===== src/rtl/m_tile_drain_pkg.sv =====
// Shared tile geometry and FP16 container types for the matrix output path.
package m_tile_drain_pkg;

  localparam int MPERow       = 4;
  localparam int MPECol       = 4;
  localparam int TileBufDepth = 2;

  typedef logic [15:0] fp16_t;
  typedef fp16_t [MPECol-1:0] mrow_t;
  typedef mrow_t [MPERow-1:0] mtile_t;

endpackage


===== src/rtl/m_tile_drain_buf.sv =====
// Two-entry tile register file: whole-tile write, single-row combinational read.
module m_tile_buf
  import m_tile_drain_pkg::*;
#(
  parameter int ROWS = MPERow,
  parameter int COLS = MPECol,
  parameter int DW   = 16,
  localparam int RW    = (ROWS > 1) ? $clog2(ROWS) : 1,
  localparam int RowW  = COLS * DW,
  localparam int TileW = ROWS * RowW
) (
  input  logic             clk,
  input  logic             we,
  input  logic             waddr,
  input  logic [TileW-1:0] wdata,
  input  logic             raddr,
  input  logic [RW-1:0]    rrow,
  output logic [RowW-1:0]  rdata
);

  logic [TileW-1:0] mem [TileBufDepth];

  always_ff @(posedge clk) begin
    if (we) begin
      mem[waddr] <= wdata;
    end
  end

  always_comb begin
    rdata = mem[raddr][int'(rrow) * RowW +: RowW];
  end

endmodule


===== src/rtl/m_tile_drain.sv =====
// Ping-pong tile buffer draining one row per beat; row 0 visible the cycle after a tile lands in an empty buffer.
// Absorbs out_ready stalls with two tiles held; a tile offered while both entries are full is dropped and flagged.
module m_tile_drain
  import m_tile_drain_pkg::*;
#(
  parameter int ROWS = MPERow,
  parameter int COLS = MPECol,
  parameter int DW   = 16,
  localparam int RW    = (ROWS > 1) ? $clog2(ROWS) : 1,
  localparam int RowW  = COLS * DW,
  localparam int TileW = ROWS * RowW
) (
  input  logic             clk,
  input  logic             rst,
  input  logic             tile_in_valid,
  input  logic [TileW-1:0] tile_in,
  output logic             tile_in_ready,
  output logic             out_valid,
  input  logic             out_ready,
  output logic [RowW-1:0]  out_data,
  output logic [RW-1:0]    out_row,
  output logic             out_last,
  output logic             overflow
);

  logic [1:0]    cnt;
  logic          wp;
  logic          rp;
  logic [RW-1:0] row;
  logic          accept;
  logic          beat;
  logic          release_tile;

  assign tile_in_ready = (cnt != 2'd2);
  assign out_valid     = (cnt != 2'd0);
  assign out_row       = row;
  assign out_last      = (row == RW'(ROWS - 1));

  assign accept        = tile_in_valid && tile_in_ready;
  assign beat          = out_valid && out_ready;
  assign release_tile  = beat && out_last;

  m_tile_buf #(
    .ROWS (ROWS),
    .COLS (COLS),
    .DW   (DW)
  ) u_buf (
    .clk   (clk),
    .we    (accept && !rst),
    .waddr (wp),
    .wdata (tile_in),
    .raddr (rp),
    .rrow  (row),
    .rdata (out_data)
  );

  always_ff @(posedge clk) begin
    if (rst) begin
      cnt      <= 2'd0;
      wp       <= 1'b0;
      rp       <= 1'b0;
      row      <= '0;
      overflow <= 1'b0;
    end else begin
      if (accept) begin
        wp <= ~wp;
      end
      if (tile_in_valid && !tile_in_ready) begin
        overflow <= 1'b1;
      end
      if (beat) begin
        if (out_last) begin
          row <= '0;
          rp  <= ~rp;
        end else begin
          row <= row + 1'b1;
        end
      end
      // Simultaneous accept and release leaves the occupancy unchanged.
      case ({accept, release_tile})
        2'b10:   cnt <= cnt + 2'd1;
        2'b01:   cnt <= cnt - 2'd1;
        default: cnt <= cnt;
      endcase
    end
  end

endmodule


===== config.mk =====
export PLATFORM = asap7
export DESIGN_NAME = m_tile_drain
export DESIGN_NICKNAME = d
export VERILOG_FILES = /design/src/rtl/m_tile_drain_pkg.sv /design/src/rtl/m_tile_drain_buf.sv /design/src/rtl/m_tile_drain.sv
export SDC_FILE = /design/constraint.sdc
export NUM_CORES = 1
export LEC_CHECK = 0
export BUFFER_PORTS_ARGS = -buffer_cell BUFx2_ASAP7_75t_R
export CAP_MARGIN = 20
export CORE_ASPECT_RATIO = 0.8
export CORE_MARGIN = 1
export CORE_UTILIZATION = 50
export CORNER = BC
export DETAILED_ROUTE_END_ITERATION = 8
export PLACE_DENSITY = 0.7
export SYNTH_ARGS = -nofsm -noshare
export SYNTH_HDL_FRONTEND = slang
export SYNTH_SLANG_ARGS = --single-unit

===== constraint.sdc =====
# times in ps, capacitances in fF
create_clock -name clk -period 450 [get_ports clk]
set_input_delay 90 -clock clk [delete_from_list [all_inputs] [get_ports clk]]
set_output_delay 90 -clock clk [all_outputs]
set_load 10 [all_outputs]

==> Word-level counts from Yosys, hierarchy flattened <==
Memories as Yosys holds them, arrays and structs flattened. A register that Yosys moved wholly into a read port is not among the register bits.
Cells that the tools add are included.
{ "classes": {"addsub": 3, "bitwise": 2, "n_reduce_logical": 10, "eq_ne": 4, "muxes": 6, "shift": 1} }
{ "ops": {"columns": ["operator", "count"], "rows": [
  ["256-bit by 9-bit indexed part select with 64-bit output", 1],
  ["1-bit logical AND", 5],
  ["2-bit by 1-bit adder with 2-bit output (second input constant)", 2],
  ["2-bit == test (second input constant)", 2],
  ["1-bit 2-to-1 mux", 4],
  ["2-bit case mux with 2 select lines", 1],
  ["2-bit nonzero test", 2],
  ["2-bit by 1-bit == test with 1-bit output (second input constant)", 1],
  ["1-bit zero test", 2],
  ["2-bit 2-to-1 mux", 1],
  ["2-bit != test (second input constant)", 1],
  ["1-bit NOT", 2],
  ["2-bit AND reduction", 1],
  ["2-bit by 1-bit subtractor with 2-bit output (second input constant)", 1]
]} }
{ "word_totals": {"out_inout_bits": 70, "ram_bits": 512, "mem_count": 1, "regBits": 7} }
{ "mem_list": {"columns": ["name", "words", "width", "read_ports", "rd_clocked_by_memory_dff", "wr", "line", "rtl"], "rows": [
  ["u_buf.mem", 2, 256, 1, 1, 1, "m_tile_drain_buf.sv:21", "logic [TileW-1:0] mem [TileBufDepth];"]
]} }

==> Depth between registers and ports, before layout <==
Gate-level depths: netlist of the first run.
{ "logic_depth": {"depth_word": 5, "mapped_depth": 7, "depth_no_buf": 4} }

==> Modules after synthesis <==
From an unflattened synthesis of the first run, not the netlist that was laid out.
{ "unflattened": {"cells_unflattened": 2613, "area_unflattened_um2": 332.439} }
{ "by_module_without_submodules": {"columns": ["module", "cells_per_inst", "seq_area_each_um2", "area_per_inst_um2", "instances"], "rows": [
  ["m_tile_buf", 2571, 149.299, 326.621, 1],
  ["m_tile_drain", 42, 2.041, 5.817, 1]
]} }

==> Worst setup path after synthesis of the first run <==
OpenSTA, ideal clock, no wires.
{ "synth_path": {"path_kind": "reg2out", "startpoint": "register row[1], in the netlist out_row[1]", "endpoint": "output out_data[16]", "t_arrival_ps": 212.5, "stages_incl_launch_ff": 6, "t_required_ps": 360.0, "path_slack_ps": 147.5, "n_path_buf": 1, "cell_sequence": "DFFHQNx1 > INVx1 > AND2x2 > BUFx2 > OA211x2 > OR4x1"} }
{ "synth_via": {"elab_chain_len": 1} }
{ "synth_rtl": {"columns": ["element", "line", "rtl"], "rows": [
  ["start: declaration", "m_tile_drain.sv:29", "logic [RW-1:0] row;"],
  ["start signal: assignment", "m_tile_drain.sv:76", "row <= row + 1'b1;"],
  ["256-bit by 9-bit indexed part select with 64-bit output", "m_tile_drain_buf.sv:30", "rdata = mem[raddr][int'(rrow) * RowW +: RowW];"],
  ["end: declaration", "m_tile_drain.sv:20", "output logic [RowW-1:0] out_data,"]
]} }
Every way passes these cells.

==> out/results.txt, run 1 <==
Worst Hold Depth -> 2
Largest net degree at the start of global routing -> 136
Largest stage delay, worst path -> 86 ps
TritonCTS clock tree -> done
Sequential area share after synthesis -> 43.8%
Internal power -> 4.16 mW
Wire length per cell -> 2.59 µm
Type of the tightest min-delay check -> input pin to register
Synthesized area per cell -> 0.130 µm²
Area leader, netlist -> DFFHQNx1
Drt pass-1 iters -> 4
Synth area leaders -> DFFHQNx1 44%, AO21x1 12%, AOI21x1 8.7%
Slew @ Worst Pin -> 322 ps
Synth cell types -> 24
CTS Buf Count -> 26
Post-DR vias/cell -> 8.15
Hold Path Origin -> tile_in[241]
Setup slack, reg-to-reg -> 138 ps
Overflow after GRT -> 0
Seq. cell area -> 152 µm²
Total track usage -> 11.5%
CP startpoint kind -> register
Sw Ratio -> 30.2%
Starting density of the core -> 50.7%
Final worst slack -> 21.0 ps
Post-CTS setup buffers -> 0
Layout Skew -> 6.01 ps
Max Slew Vio Count -> 5
CP max FO -> 42
Antenna-violating nets left -> 0
Period utilization -> 95.3%
Gp weighted congestion -> 0.554
Multi-input logic area -> 160 µm²
Worst ir drop on vdd -> 4340 µV
Synthesized cell area -> 346 µm²
Root buf cell -> BUFx8
Hold Path Sink -> u_buf.mem[0][241]$_DFFE_PP_
Post-CTS resize count -> 0
Number of global-route vias before repair -> 22700
Residual DRC count -> 0
Leakage -> 224 nW
WL final -> 7920 µm
Synth Register Bits -> 520
Area grow syn2layout -> 7.56%
Sequential Power Share -> 48.6%
Post-synth top flop -> DFFHQNx1
Top Ports -> 330
CP Capture Type -> output port
Worst Path Arrival -> 339 ps
Worst slack, placed -> 105 ps
Fin nets -> 3087
Yosys warns -> 1
Power share of the combinational group -> 28.0%
Clock transition at path regs -> 21 ps
Crit Reg-Reg Startpoint -> cnt[0]$_SDFFE_PP0P_
Fillers -> 3470
Clock Power Share -> 23.4%
Clk buf depth -> 3
Worst EP required -> 360 ps
Max-cap violations -> 0
First-pass GRT wire length -> 12100 µm
Post-route minimum period -> 429 ps
Setup CP Type -> register to output port
Failing checks -> max-slew violations
Async S/R FF share, synth -> 0%
Count leader, synth -> DFFHQNx1
Worst-Skew Late Latency -> 74 ps
Yosys top cell area share -> 43.8%
Ant diodes -> 0
RSZ-0062 raised after global routing -> false
Clock Sinks -> 520
Setup violations, final -> 0
Cell count after synthesis -> 2670
Slowest-stage cell, CP -> DFFHQNx3
Post-DP HPWL -> 5050 µm
Synth cell count leaders -> 520 x DFFHQNx1, 487 x AO21x1, 261 x AND3x1, 261 x INVx1, 258 x NAND2x1
Critical register-to-register path endpoint -> u_buf.mem[1][90]$_DFFE_PP_
FP Rows -> 86
Cells along the critical path -> BUFx3 > OA211x2 > OR4x1 > BUFx2
Die X -> 31.4 µm
Core box area -> 682 µm²
Share of cells above drive strength 1 -> 25.9%
Worst reg-to-reg path cell count -> 5
Total number of vias -> 25000
Post-CTS Hold Buffers -> 0
Psw -> 1.80 mW
Setup_tns -> 0 ps
Max-slew headroom -> -0.622%
CTS H-tree depth -> 1
Family with the most delay on the worst path -> flip-flops
Run status -> finished with violations
I/O Buffers -> 329
Die height -> 25.5 µm
Power per cell area -> 16000 nW/µm²
Highest clock rate -> 2330 MHz
Final Hold Vio Count -> 0
Die area -> 801 µm²
Buf/Inv on CP -> 2
Syn nets -> 2930
Initial DRC count -> 652
-- stage by stage --
step	instance area (µm²)	total power [mW]	utilization [%]	std cells	hold WS, ps
6_report	372	5.95	54.5	3063	22.6
5_1_grt	372	6.11	54.5	3063	17.3
4_1_cts	372	5.97	54.5	3063	19.6
2_1_floorplan	346	4.38	-	2670	43.6
3_5_place_dp	359	4.62	52.7	3015	44.5
3_3_place_gp	359	4.59	52.7	3015	44.5
-- flip-flops by register name, summed over array words and instances (netlist names), named ones only --
| register | cells |
|---|---|
| cnt | 2 |
| u_buf.mem | 512 |
| out_row | 2 |
| overflow | 1 |
| wp | 1 |
| rp | 1 |
-- cell families (layout without fill, tap and decap cells) --
family          count (synthesis)  count (layout)  share of synthesized area (%)
flops                         520             520                           43.8
xor+xnor                        3               3                          0.139
simple gates                  596             596                           15.4
buf+inv                       517             694                           9.97
compound gates               1034            1034                           30.7
-- cells in the final DEF, fill, tap and decap left out --
cell type | Yosys | routed
INVx3 | 0 | 2
INVx2 | 3 | 3
DFFHQNx1 | 520 | 518
BUFx4f | 15 | 5
INVx5 | 0 | 2
BUFx8 | 0 | 3
OR4x1 | 64 | 64
AO21x2 | 27 | 27
OA211x2 | 257 | 257
BUFx24 | 0 | 5
BUFx6f | 29 | 24
NAND2x2 | 1 | 1
AO21x1 | 487 | 487
AOI21x1 | 257 | 257
BUFx16f | 0 | 24
NAND2x1 | 258 | 258
AOI211x1 | 1 | 1
AND3x1 | 261 | 260
AO32x1 | 1 | 1
XNOR2x2 | 3 | 3
NOR2x1 | 3 | 3
BUFx12 | 0 | 4
BUFx2 | 124 | 333
OA21x2 | 4 | 4
NOR3x1 | 1 | 1
AND3x4 | 0 | 1
AND2x2 | 8 | 8
INVx1 | 261 | 260
DFFHQNx3 | 0 | 2
BUFx3 | 64 | 29
-- layer usage --
layer / GRT usage, % / routed length [µm] / vias to the layer above
M7: 0 / 0 / -
M2: 28.1 / 3110 / 13700
M4: 2.48 / 780 / 252
M6: 0 / 0 / 0
M5: 2.29 / 290 / 0
M3: 23.0 / 3740 / 1512
M1: - / - / 9509
-- power by group through the flow --
stage	Clock, mW	Combinational [mW]	Sequential (mW)
final	1.39	1.67	2.90
after global routing	1.45	1.74	2.92
after CTS	1.40	1.67	2.90
after detailed placement	0	1.66	2.96
after global placement	0	1.64	2.95
after floorplan	0	1.46	2.93
-- how the worst max path moves through the flow --
stage / startpoint / to / slack (ps) / depth (start not counted)
detailed placement: rst / u_buf.mem[1][76]$_DFFE_PP_ / 105 / 6
floorplan: out_row[1]$_SDFFE_PP0P_ / out_data[16] / 147 / 5
global placement: rst / u_buf.mem[1][76]$_DFFE_PP_ / 107 / 6
global route: register / out_data[30] / 19 / 4
finish: register / out_data[30] / 21 / 4
CTS: out_row[0]$_SDFFE_PP0P_ / out_data[39] / 30 / 6
-- area by class of cell --
type	instances	area share, %
clock buffers	45	3.28
multi-input cells	1633	43.0
repair buffers	382	8.07
inverters	264	3.12
flip-flops and latches	520	40.8
clock inverters	3	0.0745
well taps	216	1.69
(Power assumes the default switching activity.)
==> inputs of run 2 (changes only) <==
--- a/config.mk
+++ b/config.mk
@@ -15,4 +15,6 @@
 export PLACE_DENSITY = 0.7
 export SYNTH_ARGS = -nofsm -noshare
 export SYNTH_HDL_FRONTEND = slang
+export SYNTH_HIERARCHICAL = 1
+export SYNTH_MINIMUM_KEEP_SIZE = 0
 export SYNTH_SLANG_ARGS = --single-unit
==> run 2 against run 1 <==
Compared with the run above: the run now ends clean; total power shrank 0.25%; die area shrank 3.6%; clock power fell by 11%; area after synthesis decreased by 3.9%; critical path depth grew 1; clock-buffer cell count decreased by 7; worst setup slack got worse by 3.3 ps; final cell count about the same; via count is 12% lower; sequential share of layout area is 0.80 points higher; flip-flop and latch count decreased by 1; critical path type unchanged.
==> out/results.txt, run 2 <==
Post-CTS Hold Buffers -> 0 (unchanged)
Hold Path Origin -> tile_in[139] (was tile_in[241])
Area grow syn2layout -> 9.47% (was 7.56%)
Largest net degree at the start of global routing -> 86 (was 136)
Final worst slack -> 17.7 ps (was 21.0 ps)
Crit Reg-Reg Startpoint -> cnt[1]$_SDFFE_PP0P_ (was cnt[0]$_SDFFE_PP0P_)
Fin nets -> 3089 (was 3087)
Post-synth top flop -> DFFHQNx1 (unchanged)
Max-slew headroom -> 40.6% (was -0.622%)
FP Rows -> 85 (was 86)
Post-DR vias/cell -> 7.19 (was 8.15)
CP max FO -> 67 (was 42)
Final Hold Vio Count -> 0 (unchanged)
Syn nets -> 2873 (was 2930)
Wire length per cell -> 2.22 µm (was 2.59 µm)
Critical register-to-register path endpoint -> u_buf/mem[1][221]$_DFFE_PP_ (was u_buf.mem[1][90]$_DFFE_PP_)
Root buf cell -> BUFx8 (unchanged)
Commonest non-fill, non-tap cell in the layout -> DFFHQNx1 (unchanged)
Max-cap violations -> 0 (unchanged)
Gp weighted congestion -> 0.543 (was 0.554)
Slowest-stage cell, CP -> DFFHQNx1 (was DFFHQNx3)
Largest stage delay, worst path -> 49 ps (was 86 ps)
Yosys top cell area share -> 45.5% (was 43.8%)
Worst Hold Depth -> 2 (unchanged)
I/O Buffers -> 329 (unchanged)
Residual DRC count -> 0 (unchanged)
Period utilization -> 96.1% (was 95.3%)
Hold Path Sink -> u_buf/mem[1][139]$_DFFE_PP_ (was u_buf.mem[0][241]$_DFFE_PP_)
CP startpoint kind -> register (unchanged)
CTS Buf Count -> 26 (unchanged)
Ant diodes -> 0 (unchanged)
Synth cell types -> 28 (was 24)
Core box area -> 661 µm² (was 682 µm²)
Worst reg-to-reg path cell count -> 7 (was 5)
Die area -> 773 µm² (was 801 µm²)
Type of the tightest min-delay check -> input pin to register (unchanged)
Synthesized cell area -> 332 µm² (was 346 µm²)
TritonCTS clock tree -> done (unchanged)
Synth Register Bits -> 519 (was 520)
Fillers -> 3345 (was 3470)
Setup slack, reg-to-reg -> 148 ps (was 138 ps)
Die X -> 30.8 µm (was 31.4 µm)
Worst-Skew Late Latency -> 77 ps (was 74 ps)
Placed inst area -> 353 µm² (was 359 µm²)
RSZ-0062 raised after global routing -> false (unchanged)
Reg with most FFs -> u_buf/mem (was u_buf.mem)
Run status -> finished clean (was finished with violations)
Leakage -> 232 nW (was 224 nW)
Drt pass-1 iters -> 4 (unchanged)
Top Ports -> 330 (unchanged)
Worst Path Arrival -> 342 ps (was 339 ps)
Post-CTS resize count -> 0 (unchanged)
Initial DRC count -> 584 (was 652)
Final Power -> 5.94 mW (was 5.95 mW)
Antenna-violating nets left -> 0 (unchanged)
Async S/R FF share, synth -> 0% (unchanged)
Crit. Startpoint -> rp$_SDFFE_PP0P_
Max Slew Vio Count -> 0 (was 5)
Share of cells above drive strength 1 -> 24.7% (was 25.9%)
Family with the most delay on the worst path -> buffers and inverters (was flip-flops)
Yosys warns -> 33 (was 1)
Worst EP required -> 360 ps (about the same)
Post-CTS setup buffers -> 0 (unchanged)
Buf/Inv on CP -> 3 (was 2)
Cells along the critical path -> INVx3 > BUFx24 > OA211x2 > OR4x1 > BUFx2 (was BUFx3 > OA211x2 > OR4x1 > BUFx2)
Clock Sinks -> 519 (was 520)
WL final -> 6800 µm (was 7920 µm)
Synthesized area per cell -> 0.127 µm² (was 0.130 µm²)
Power per cell area -> 16300 nW/µm² (was 16000 nW/µm²)
Commonest cells after routing, fill and taps aside -> 519 x DFFHQNx1, 515 x NOR2x1, 513 x AO21x1 (was 518 x DFFHQNx1, 487 x AO21x1, 333 x BUFx2)
Hold_ws -> 23.8 ps (was 22.6 ps)
Setup CP Type -> register to output port (unchanged)
Setup violations, final -> 0 (unchanged)
Finished Cell Area -> 364 µm² (was 372 µm²)
Total number of vias -> 22000 (was 25000)
Sequential area share after synthesis -> 45.5% (was 43.8%)
Synth cell count leaders -> 519 x DFFHQNx1, 515 x NOR2x1, 513 x AO21x1 (was 520 x DFFHQNx1, 487 x AO21x1, 261 x AND3x1, 261 x INVx1, 258 x NAND2x1)
Highest clock rate -> 2310 MHz (was 2330 MHz)
Area leader, netlist -> DFFHQNx1 (unchanged)
Overflow after GRT -> 0 (unchanged)
Number of global-route vias before repair -> 20500 (was 22700)
Count leader, synth -> DFFHQNx1 (unchanged)
Worst ir drop on vdd -> 4350 µV (was 4340 µV)
CP Capture Type -> output port (unchanged)
Clock transition at path regs -> 17 ps (was 21 ps)
Worst slack, placed -> 108 ps (was 105 ps)
Post-DP HPWL -> 4670 µm (was 5050 µm)
First-pass GRT wire length -> 10500 µm (was 12100 µm)
Total track usage -> 10.3% (was 11.5%)
Cell count after synthesis -> 2613 (was 2670)
Starting density of the core -> 50.3% (was 50.7%)
Clk buf depth -> 3 (unchanged)
CTS H-tree depth -> 1 (unchanged)
Slew @ Worst Pin -> 190 ps (was 322 ps)
Max reg flops -> 512 (unchanged)
Post-route minimum period -> 432 ps (was 429 ps)
Layout Skew -> 8.55 ps (was 6.01 ps)
Setup_tns -> 0 ps (unchanged)
Synth area leaders -> DFFHQNx1 46%, NOR2x1 14%, AO21x1 13% (was DFFHQNx1 44%, AO21x1 12%, AOI21x1 8.7%)
Die height -> 25.1 µm (was 25.5 µm)
## run 2: cell types whose count changed in the layout (fill, tap and decap cells not counted), moves of 4 or more
cell,delta
NOR2x1,+512
INVx3,+4
AND3x1,-259
INVx1,+5
AOI21x1,-256
AO21x1,+26
BUFx6f,-4
AO21x2,-27
## run 2: kinds of logic after synthesis
group	Yosys count	synth area share, %
XOR/XNOR	4	0.206
AO/OA/AOI/OAI	773	22.6
AND/OR/NAND/NOR	855	22.9
buffers and inverters	462	8.70
flip-flops	519	45.5
## run 2: layout make-up
type	count	area, µm²	area share (%)
Multi-Input combinational cell	1632	152	41.9
Sequential cell	519	151	41.6
Timing Repair Buffer	384	31.4	8.62
Inverter	266	11.7	3.21
Clock buffer	38	9.84	2.70
Tap cell	213	6.21	1.71
Clock inverter	8	1.15	0.317
## run 2: worst max-delay path by stage
stage	end	slack, ps	cells after the start
6_report	out_data[3]	18	5
5_1_grt	out_data[3]	11	6
4_1_cts	out_data[3]	23	6
3_5_place_dp	out_data[3]	108	6
3_3_place_gp	out_data[3]	110	6
2_1_floorplan	out_data[10]	124	5
## run 2: stage by stage
stage / utilization, % / cells
3_5_place_dp: 53.4 / 3014
2_1_floorplan: - / 2613
6_report: 55.1 / 3060
4_1_cts: 55.1 / 3060
5_1_grt: 55.1 / 3060
3_3_place_gp: 53.4 / 3014
## run 2: power breakdown
| group | total, mW | internal (mW) | switching [mW] | leakage, nW |
|---|---|---|---|---|
| logic | 1.59 | 0.831 | 0.756 | 141 |
| registers | 3.12 | 2.67 | 0.443 | 80.6 |
| clock network | 1.24 | 0.623 | 0.612 | 10.2 |
| total | 5.94 | 4.13 | 1.81 | 232 |
## run 2: metal layers
| metal | GRT usage [%] | share of wire, % | routed length [µm] |
|---|---|---|---|
| M5 | 3.24 | 5.6 | 381 |
| M2 | 24.9 | 42 | 2840 |
| M4 | 3.07 | 8.6 | 587 |
| M7 | 0 | 0 | 0 |
| M3 | 19.4 | 44 | 2990 |
| M6 | 0 | 0 | 0 |
==> inputs of run 3 (changes only) <==
--- a/config.mk
+++ b/config.mk
@@ -6,12 +6,12 @@
 export NUM_CORES = 1
 export LEC_CHECK = 0
 export BUFFER_PORTS_ARGS = -buffer_cell BUFx2_ASAP7_75t_R
-export CAP_MARGIN = 20
 export CORE_ASPECT_RATIO = 0.8
 export CORE_MARGIN = 1
 export CORE_UTILIZATION = 50
 export CORNER = BC
 export DETAILED_ROUTE_END_ITERATION = 8
+export MAX_ROUTING_LAYER = M5
 export PLACE_DENSITY = 0.7
 export SYNTH_ARGS = -nofsm -noshare
 export SYNTH_HDL_FRONTEND = slang
==> constraint.sdc (replaced) <==
# times in ps, capacitances in fF
create_clock -name clk -period 420 [get_ports clk]
set_input_delay 84 -clock clk [delete_from_list [all_inputs] [get_ports clk]]
set_output_delay 84 -clock clk [all_outputs]
set_load 10 [all_outputs]
==> run 3 against run 2 <==
Compared with the run above: final cell count is essentially flat; clock power up 8%; first-iteration DRC count is 4.1% higher; final area is essentially flat; via count rose by 0.27%; clock skew up 2.8 ps; hold slack worse by 7.3 ps; sequential power rose by 7.1%; worst setup slack got worse by 9.7 ps; die area did not move; critical endpoint is now out_data[9]; highest routed layer unchanged.
==> out/results.txt, run 3 (synthesis gave the netlist of run 2 again) <==
Clock Power Share -> 21.0% (was 20.8%)
Post-DR vias/cell -> 7.21 (was 7.19)
M3 routed WL -> 2960 µm (was 2990 µm)
Leakage -> 232 nW (about the same)
Top Ports -> 330 (unchanged)
Fin nets -> 3090 (was 3089)
Overflow after GRT -> 0 (unchanged)
Share of cells above drive strength 1 -> 24.8% (was 24.7%)
Routed wl M4 -> 562 µm (was 587 µm)
Multi-input logic area -> 152 µm² (about the same)
Clock Sinks -> 519 (unchanged)
Slew @ Worst Pin -> 166 ps (was 190 ps)
Setup CP Type -> register to output port (unchanged)
Setup_tns -> 0 ps (unchanged)
WL final -> 6830 µm (was 6800 µm)
I/O Buffers -> 329 (unchanged)
TritonCTS clock tree -> done (unchanged)
Worst slack, placed -> 89.4 ps (was 108 ps)
Fillers -> 3381 (was 3345)
Internal power -> 4.44 mW (was 4.13 mW)
Worst Path Arrival -> 328 ps (was 342 ps)
Clock transition at path regs -> 19 ps (was 17 ps)
CP Capture Type -> output port (unchanged)
RSZ-0062 raised after global routing -> false (unchanged)
Highest clock rate -> 2430 MHz
Gp weighted congestion -> 0.605 (was 0.543)
Wire length per cell -> 2.23 µm (was 2.22 µm)
Type of the tightest min-delay check -> input pin to register (unchanged)
WL M2 -> 2920 µm (was 2840 µm)
Largest net degree at the start of global routing -> 75 (was 86)
FP Rows -> 85 (unchanged)
Number of global-route vias before repair -> 20700 (was 20500)
Ant diodes -> 0 (unchanged)
Layout Skew -> 11.3 ps (was 8.55 ps)
Max Slew Vio Count -> 0 (unchanged)
Max reg flops -> 512 (unchanged)
Hold_ws -> 16.5 ps (was 23.8 ps)
Final Power -> 6.37 mW (was 5.94 mW)
Max-cap violations -> 0 (unchanged)
Run status -> finished clean (unchanged)
Die area -> 773 µm² (unchanged)
Post-DP HPWL -> 4630 µm (was 4670 µm)
Total number of vias -> 22100 (was 22000)
Antenna-violating nets left -> 0 (unchanged)
First-pass GRT wire length -> 10600 µm (was 10500 µm)
Root buf cell -> BUFx8 (unchanged)
Sequential Power Share -> 52.4% (was 52.5%)
Max-slew headroom -> 48.1% (was 40.6%)
Area grow syn2layout -> 9.47% (about the same)
Seq. cell area -> 151 µm² (unchanged)
Worst ir drop on vdd -> 4960 µV (was 4350 µV)
Commonest cells after routing, fill and taps aside -> 519 x DFFHQNx1, 515 x NOR2x1, 513 x AO21x1 (unchanged)
Core box area -> 661 µm² (unchanged)
Commonest non-fill, non-tap cell in the layout -> DFFHQNx1 (unchanged)
Die X -> 30.8 µm (unchanged)
Final worst slack -> 8.03 ps (was 17.7 ps)
Drt pass-1 iters -> 4 (unchanged)
Power per cell area -> 17500 nW/µm² (was 16300 nW/µm²)
CP max FO -> 62 (was 67)
Clk buf depth -> 3 (unchanged)
Post-CTS Hold Buffers -> 0 (unchanged)
Period utilization -> 98.1%
Total track usage -> 13.5% (was 10.3%)
Worst EP required -> 336 ps (was 360 ps)
Setup slack, reg-to-reg -> 125 ps (was 148 ps)
Final Hold Vio Count -> 0 (unchanged)
CTS Buf Count -> 26 (unchanged)
Residual DRC count -> 0 (unchanged)
CTS H-tree depth -> 1 (unchanged)
Setup violations, final -> 0 (unchanged)
CP startpoint kind -> register (unchanged)
Die height -> 25.1 µm (unchanged)
Reg with most FFs -> u_buf/mem (unchanged)
Worst-Skew Late Latency -> 78 ps (was 77 ps)
Psw -> 1.93 mW (was 1.81 mW)
Initial DRC count -> 608 (was 584)
Starting density of the core -> 50.3% (unchanged)
Post-route minimum period -> 412 ps
Sw Ratio -> 30.3% (was 30.5%)
Power share of the combinational group -> 26.7% (about the same)
run 3: cell count changes in the layout (fill, tap and decap cells not counted), moves of 2 or more:
| cell | previous run | this run |
|---|---|---|
| AND2x4 | 1 | 3 |
| INVx2 | 0 | 2 |
| AND2x2 | 5 | 3 |
| BUFx6f | 20 | 22 |
| INVx3 | 6 | 1 |
| BUFx2 | 332 | 336 |
| INVx1 | 265 | 263 |
run 3: critical path: stages, from the launching register on:
cell and delay, ps:
DFFHQNx1 50, INVx4 31, BUFx24 36, OA211x2 44, OR4x1 24, BUFx2 26
run 3: cell type report:
cell class                      instances  share of cell area [%]
Inverter                              266                    3.22
Tap cell                              213                    1.71
Multi-Input combinational cell       1632                    41.9
Clock inverter                          4                   0.176
Clock buffer                           42                    2.84
Timing Repair Buffer                  385                    8.58
Sequential cell                       519                    41.6
run 3: per-layer routing:
| layer | part of all wire (%) | GRT usage [%] | up-vias |
|---|---|---|---|
| M1 | - | - | 8990 |
| M3 | 43 | 19.3 | 1096 |
| M5 | 5.6 | 3.18 | 0 |
| M2 | 43 | 25.7 | 11700 |
| M4 | 8.2 | 2.70 | 258 |
| M6 | 0 | - | 0 |
| M7 | 0 | - | - |
run 3: power groups by stage:
stage               registers (mW)  clock network [mW]  logic (mW)
global route                  3.37                1.40        1.77
detailed placement            3.40                   0        1.69
CTS                           3.34                1.35        1.70
finish                        3.34                1.34        1.70
global placement              3.39                   0        1.67
floorplan                     3.36                   0        1.46
run 3: final timing paths:
kind                               from                          end  cells after the start
setup / recovery        rp$_SDFFE_PP0P_                  out_data[9]                      5
hold / removal             tile_in[194]  u_buf/mem[1][194]$_DFFE_PP_                      2
setup reg to reg    cnt[1]$_SDFFE_PP0P_   u_buf/mem[1][45]$_DFFE_PP_                      7
hold reg to reg   overflow$_SDFFE_PP0P_        overflow$_SDFFE_PP0P_                      2
run 3: per-stage QoR:
stage	cells	util, %	area (µm²)
final	3061	55.1	364
after global routing	3061	55.1	364
after CTS	3060	55.1	364
after detailed placement	3014	53.4	353
after global placement	3014	53.4	353
after floorplan	2613	-	332
run 3: timing repair:
item,4_1_cts,5_1_grt
endpoints found under the setup margin,0,52
setup buffers,0,1
resized for setup,0,6
